`src/rtl/video_pkg.sv`:
```
// Shared raster constants, RGB332 layout and raster flag decode for the DK video path.
// Latency: n/a (package). Backpressure: n/a.
package video_pkg;

    localparam int CNT_W  = 9;
    localparam int PAL_AW = 8;
    localparam int PAL_DW = 8;

    // Donkey Kong CRT raster, in pixel-clock units
    localparam logic [CNT_W-1:0] H_ACTIVE    = 9'd256;
    localparam logic [CNT_W-1:0] H_TOTAL     = 9'd384;
    localparam logic [CNT_W-1:0] HSYNC_START = 9'd280;
    localparam logic [CNT_W-1:0] HSYNC_LEN   = 9'd32;
    localparam logic [CNT_W-1:0] V_ACTIVE    = 9'd224;
    localparam logic [CNT_W-1:0] V_TOTAL     = 9'd264;
    localparam logic [CNT_W-1:0] VSYNC_START = 9'd240;
    localparam logic [CNT_W-1:0] VSYNC_LEN   = 9'd4;

    localparam logic [CNT_W-1:0] H_LAST    = H_TOTAL - 9'd1;
    localparam logic [CNT_W-1:0] V_LAST    = V_TOTAL - 9'd1;
    localparam logic [CNT_W-1:0] HSYNC_END = HSYNC_START + HSYNC_LEN;
    localparam logic [CNT_W-1:0] VSYNC_END = VSYNC_START + VSYNC_LEN;

    // 640x480 timing on the frame doubler's output side
    localparam logic [9:0] OUT_H_ACTIVE    = 10'd640;
    localparam logic [9:0] OUT_H_TOTAL     = 10'd800;
    localparam logic [9:0] OUT_HSYNC_START = 10'd656;
    localparam logic [9:0] OUT_HSYNC_LEN   = 10'd96;
    localparam logic [9:0] OUT_V_ACTIVE    = 10'd480;
    localparam logic [9:0] OUT_V_TOTAL     = 10'd525;
    localparam logic [9:0] OUT_VSYNC_START = 10'd490;
    localparam logic [9:0] OUT_VSYNC_LEN   = 10'd2;

    // RGB332 packing {b[1:0], g[2:0], r[2:0]}
    localparam int R_OFS = 0;
    localparam int R_W   = 3;
    localparam int G_OFS = 3;
    localparam int G_W   = 3;
    localparam int B_OFS = 6;
    localparam int B_W   = 2;

    typedef struct packed {
        logic [B_W-1:0] b;
        logic [G_W-1:0] g;
        logic [R_W-1:0] r;
    } rgb332_t;

    typedef struct packed {
        logic active;
        logic hblank;
        logic vblank;
        logic hsync_n;
        logic vsync_n;
        logic first;
    } raster_flags_t;

    localparam raster_flags_t FLAGS_IDLE = '{active: 1'b0, hblank: 1'b1, vblank: 1'b1,
                                             hsync_n: 1'b1, vsync_n: 1'b1, first: 1'b0};

    function automatic raster_flags_t raster_flags(input logic [CNT_W-1:0] h,
                                                   input logic [CNT_W-1:0] v);
        raster_flags_t f;
        f.hblank  = (h >= H_ACTIVE);
        f.vblank  = (v >= V_ACTIVE);
        f.active  = !f.hblank && !f.vblank;
        f.hsync_n = !((h >= HSYNC_START) && (h < HSYNC_END));
        f.vsync_n = !((v >= VSYNC_START) && (v < VSYNC_END));
        f.first   = (h == '0) && (v == '0);
        return f;
    endfunction

endpackage

```
`src/rtl/palette_ram.sv`:
```
// 256x8 palette: one synchronous write port, one registered read port.
// Latency: read data valid 1 cycle after re; read-first on same-address collision. Backpressure: none.
module palette_ram
    import video_pkg::*;
(
    input  logic              masterclk,
    input  logic              we,
    input  logic [PAL_AW-1:0] waddr,
    input  logic [PAL_DW-1:0] wdata,
    input  logic              re,
    input  logic [PAL_AW-1:0] raddr,
    output logic [PAL_DW-1:0] rdata
);

    logic [PAL_DW-1:0] mem [0:(1<<PAL_AW)-1];

    always_ff @(posedge masterclk) begin
        if (we) begin
            mem[waddr] <= wdata;
        end
    end

    // Non-blocking read samples the pre-write contents: read-first
    always_ff @(posedge masterclk) begin
        if (re) begin
            rdata <= mem[raddr];
        end
    end

endmodule

```
`src/rtl/dk_video_timing.sv`:
```
// DK 384x264 raster generator with palette lookup to RGB332; optional colour bars under VIDEO_TESTPATTERN_EN.
// Latency: 2 pix_ce from counter value to output. Backpressure: none, free-running on pix_ce.
module dk_video_timing
    import video_pkg::*;
(
    input  logic             masterclk,
    input  logic             rst,
    input  logic             pix_ce,
    output logic [CNT_W-1:0] hcount,
    output logic [CNT_W-1:0] vcount,
    input  logic [7:0]       pix_idx,
    input  logic             pal_we,
    input  logic [7:0]       pal_addr,
    input  logic [7:0]       pal_wdata,
    input  logic             test_en,
    output logic             out_valid,
    output logic [2:0]       out_r,
    output logic [2:0]       out_g,
    output logic [1:0]       out_b,
    output logic             hblank,
    output logic             vblank,
    output logic             hsync_n,
    output logic             vsync_n,
    output logic             frame_start
);

    raster_flags_t s1_flags;
    raster_flags_t s2_flags;
    logic [7:0]    s1_idx;
    logic [7:0]    s1_idx_d;
    logic [7:0]    pal_q;
    rgb332_t       px;

    // Reset lands in vertical blank so the frame doubler sees a clean frame start
    always_ff @(posedge masterclk or posedge rst) begin
        if (rst) begin
            hcount <= '0;
            vcount <= V_ACTIVE;
        end else if (pix_ce) begin
            if (hcount == H_LAST) begin
                hcount <= '0;
                vcount <= (vcount == V_LAST) ? '0 : vcount + 9'd1;
            end else begin
                hcount <= hcount + 9'd1;
            end
        end
    end

`ifdef VIDEO_TESTPATTERN_EN
    always_comb begin
        s1_idx_d = pix_idx;
        if (test_en) begin
            s1_idx_d = {hcount[7:5], hcount[7:5], hcount[7:6]};
        end
    end
`else
    logic unused_test_en;
    assign unused_test_en = test_en;

    always_comb begin
        s1_idx_d = pix_idx;
    end
`endif

    always_ff @(posedge masterclk or posedge rst) begin
        if (rst) begin
            s1_flags    <= FLAGS_IDLE;
            s1_idx      <= '0;
            s2_flags    <= FLAGS_IDLE;
            frame_start <= 1'b0;
        end else begin
            frame_start <= pix_ce && s1_flags.first;
            if (pix_ce) begin
                s1_flags <= raster_flags(hcount, vcount);
                s1_idx   <= s1_idx_d;
                s2_flags <= s1_flags;
            end
        end
    end

    // The palette's read register doubles as the S2 colour register
    palette_ram u_palette (
        .masterclk (masterclk),
        .we        (pal_we),
        .waddr     (pal_addr),
        .wdata     (pal_wdata),
        .re        (pix_ce),
        .raddr     (s1_idx),
        .rdata     (pal_q)
    );

    assign px        = rgb332_t'(pal_q);
    assign out_valid = s2_flags.active;
    assign out_r     = s2_flags.active ? px.r : '0;
    assign out_g     = s2_flags.active ? px.g : '0;
    assign out_b     = s2_flags.active ? px.b : '0;
    assign hblank    = s2_flags.hblank;
    assign vblank    = s2_flags.vblank;
    assign hsync_n   = s2_flags.hsync_n;
    assign vsync_n   = s2_flags.vsync_n;

endmodule

```
`config.mk`:
```
export PLATFORM = asap7
export DESIGN_NAME = dk_video_timing
export DESIGN_NICKNAME = d
export VERILOG_FILES = /design/src/rtl/video_pkg.sv /design/src/rtl/palette_ram.sv /design/src/rtl/dk_video_timing.sv
export SDC_FILE = /design/constraint.sdc
export NUM_CORES = 2
export LEC_CHECK = 0
export ABC_AREA = 1
export BUFFER_PORTS_ARGS = -buffer_cell BUFx2_ASAP7_75t_R
export CAP_MARGIN = 20
export CORE_MARGIN = 2
export CORE_UTILIZATION = 28
export CORNER = TC
export CTS_CLUSTER_SIZE = 12
export DETAILED_ROUTE_END_ITERATION = 8
export SYNTH_ARGS = -nofsm -noshare
export SYNTH_HDL_FRONTEND = slang
export SYNTH_HIERARCHICAL = 1
export SYNTH_MINIMUM_KEEP_SIZE = 0
export SYNTH_SLANG_ARGS = --single-unit
```
`constraint.sdc`:
```
# times in ps, capacitances in fF
create_clock -name masterclk -period 450 [get_ports masterclk]
set_clock_uncertainty 20 [all_clocks]
set_input_delay 45 -clock masterclk [delete_from_list [all_inputs] [get_ports masterclk]]
set_output_delay 45 -clock masterclk [all_outputs]
set_load 2 [all_outputs]
```
==> impl_metrics.tcl <==
set metrics [dict create \
    critical_path.max_stage_delay_ps 70 \
    drtIter0Drc 1577 \
    portBuffers 59 \
    fill_cells 23100 \
    crit_required_ps 540 \
    grt_max_degree 125 \
    crit_type "reg -> reg" \
    drv_slew 0 \
    mappedNetlistArea_mm2 0.00149 \
    cts_tree "built" \
    final_area_mm2 0.00160 \
    drv_cap 0 \
    path_cells "INVx4, INVx13, BUFx10, AO21x1, AO21x1, AOI21x1, NOR2x1, NOR2x1, OAI21x1, NOR2x1, NOR2x1, OAI21x1" \
    die-height_um 77.0 \
    row_count 269 \
    power_leakage_nw 1540 \
    clk_latency_ps 133 \
    rsz0062_at_grt "true" \
    hold_class "in -> reg" \
    antenna_left 0 \
    violations "negative setup slack" \
    num-nets-final 11700 \
    cts_buffer_depth 4 \
    synth_seq_area_share_pct 41.1 \
    yosys.area.top_type_share_pct 40.2 \
    netlist_instances 11800 \
    grt_pass1_wl_mm 55.5 \
    hpwl_mm 24.1 \
    cts-root-buf "BUFx16f" \
    clock_sinks 2094 \
    routed_wl_mm 39.4 \
    multi_input_area_um2 764 \
    pre_cts_ws_ps -3.58 \
    die-area_mm2 0.00593 \
    finalCritPeriodShare_pct 105 \
    areaGrowthSynthToFinish_pct 7.16 \
    placed_area_mm2 0.00149 \
    p_comb_share_pct 16.4 \
    grt_overflow_total 0 \
    yosysUniqueCellTypes 41 \
    cp_max_fo 58 \
    core_area_mm2 0.00530 \
    cts_max_level 4 \
    synth_top_area_cell "DFFHQNx1" \
    die_width_um 77.0 \
    synth_area_leaders "DFFHQNx1 (40%), OA21x2 (15%), NAND2x1 (11%), AO21x1 (9.1%), NOR2x1 (6.8%)" \
    power_w 0.0152 \
    final_common_cell "OA21x2" \
    status "finished with violations" \
    post-route-min-period_ps 472 \
    finalSetupViolations 7 \
    avgSynthCellArea_um2 0.127 \
    slowest_stage "DFFASRHQNx1" \
    fmax_ghz 2.12 \
    antennaDiodeCount 0 \
    worst_pin_slew_ps 305 \
    io_pins 61 \
    viasPerCell 8.22 \
    p_int_w 0.0115 \
    ir_drop_uv 4660 \
    grt_pass1_vias 86200 \
    mostFrequentLayoutCells "OA21x2 (2160), DFFHQNx1 (2056), NAND2x1 (1859)" \
    detail_route.wl_per_cell_um 3.14 \
    switching_share_pct 24.7 \
    vias 103000 \
    seqPwrFrac_pct 40.5 \
    cpMostUsedCell "NOR2x1" \
    p_switching_w 0.00377 \
    worst_setup_path_start_kind "register" \
    drt_pass1_iterations 4 \
    grt.total_usage_pct 7.54 \
    hold_viol_final 0 \
    relSlewSlack_pct 4.61 \
    fin_ws_ps -22.5 \
    final-seq-area_um2 614 \
    power_density_mw_per_mm2 9530 \
    worstPathArrival_ps 562 \
    clkTransAtPathRegs_ps 13 \
    initial_core_util_pct 28.2 \
    yosys_warnings 33 \
    clockPowerShare_pct 43.1 \
    drive_gt1_share_pct 28.1 \
    drc_errors 0 \
    synth-seq-cells 2094 \
    crit_path_end_kind "register" \
    cts_buffers 196 \
    gp_congestion 0.569 \
]
==> worst paths after layout <==
check,start,endpoint,slack [ps],cells past startpoint
max reg2reg,s1_idx[0],u_palette/rdata[7],-22,12
min in group asynchronous,rst,hcount[4],41,8
min reg2reg,s1_flags[0],s1_flags[0],40,1
max,s1_idx[0],u_palette/rdata[7],-22,12
min,pal_wdata[3],u_palette/mem[181][3],18,5
max in group asynchronous,rst,s1_flags[1],264,8
==> metal layers <==
metal | share of wire (%) | vias to the layer above | wire, um | track usage [%]
M1 | - | 38300 | - | -
M2 | 43 | 59100 | 16800 | 19.1
M3 | 46 | 5130 | 18200 | 14.7
M4 | 9.7 | 407 | 3830 | 1.85
M5 | 1.5 | 4 | 579 | 0.861
M6 | 0.030 | 0 | 12 | 0.0186
M7 | 0 | - | 0 | 0
==> worst max-delay path: cells and delay by family, from the launching register on <==
kind | cells | cell delay (ps)
buffers and inverters | 3 | 82
flip-flops | 1 | 70
AO/OA/AOI/OAI | 5 | 129
AND/OR/NAND/NOR | 4 | 92
==> timing repair <==
item | in CTS | in global routing
setup endpoints to repair | 2 | 8
setup buffers | 1 | 33
endpoints found under the hold margin | 916 | 0
resized for setup | 2 | 79
hold buffers | 103 | 0
pin swaps | 0 | 46
cloned | 0 | 18
==> power by group through the flow <==
stage	Sequential (W)	Combinational [W]	Clock, W
floorplan	0.00630	0.00203	0
global placement	0.00632	0.00240	0
detailed placement	0.00632	0.00240	0
CTS	0.00618	0.00243	0.00660
global route	0.00618	0.00260	0.00680
finish	0.00617	0.00249	0.00658
==> kinds of logic (layout without fill, tap and decap cells) <==
family                    Yosys count  after routing  synth area share [%]
AOI/OAI and AO/OA                4696           4696                  31.6
xor gates and xnor gates            8              8                0.0860
buffers and inverters            1681           1578                  7.68
other                               1             38               0.00293
and+or+nand+nor                  3293           3293                  19.5
DFF                              2094           2094                  41.1
==> Yosys cell counts (all sizes together) <==
master and n:
OA21 2160, DFFHQN 2056, NAND2 1877, AO21 1559, NOR2 1167, BUF 993
INV 688, OAI21 675, AOI21 262, OR2 107, AND2 67, AND3 39
DFFASRHQN 38, OAI22 18, OR3 17, NOR3 13, AOI211 9, AOI22 9
XOR2 7, OA22 3, AND4 2, NAND3 2, OR4 2, AO32 1
TIEHI 1, XNOR2 1
==> layout make-up <==
type,instances,area share [%]
Multi-Input combinational cell,7997,47.8
Sequential cell,2094,38.4
Clock buffer,208,5.40
Timing Repair Buffer,671,4.71
Inverter,688,1.96
Tap cell,809,1.47
Clock inverter,8,0.160
Tie cell,38,0.104
Timing Repair inverter,3,0.0237
==> sequential cells by signal (all words and copies together), names as in the netlist <==
| name | flops |
|---|---|
| vblank | 1 |
| vcount | 9 |
| frame_start | 1 |
| hsync_n | 1 |
| hblank | 1 |
| s1_idx | 8 |
| s1_flags | 6 |
| u_palette/mem | 2048 |
| hcount | 9 |
| u_palette/rdata | 8 |
| vsync_n | 1 |
| out_valid | 1 |
==> metrics by stage <==
stage	hold slack, ps	utilization, %	TNS, ps	std cells
after floorplan	32.1	-	0	11800
after global placement	39.2	28.1	-8.07	12100
after detailed placement	39.1	28.1	-6.06	12100
after CTS	0.159	30.0	0	12500
after global routing	13.4	30.2	-72.2	12500
final	17.7	30.2	-79.6	12500
Power figures use the tool's default switching activity.
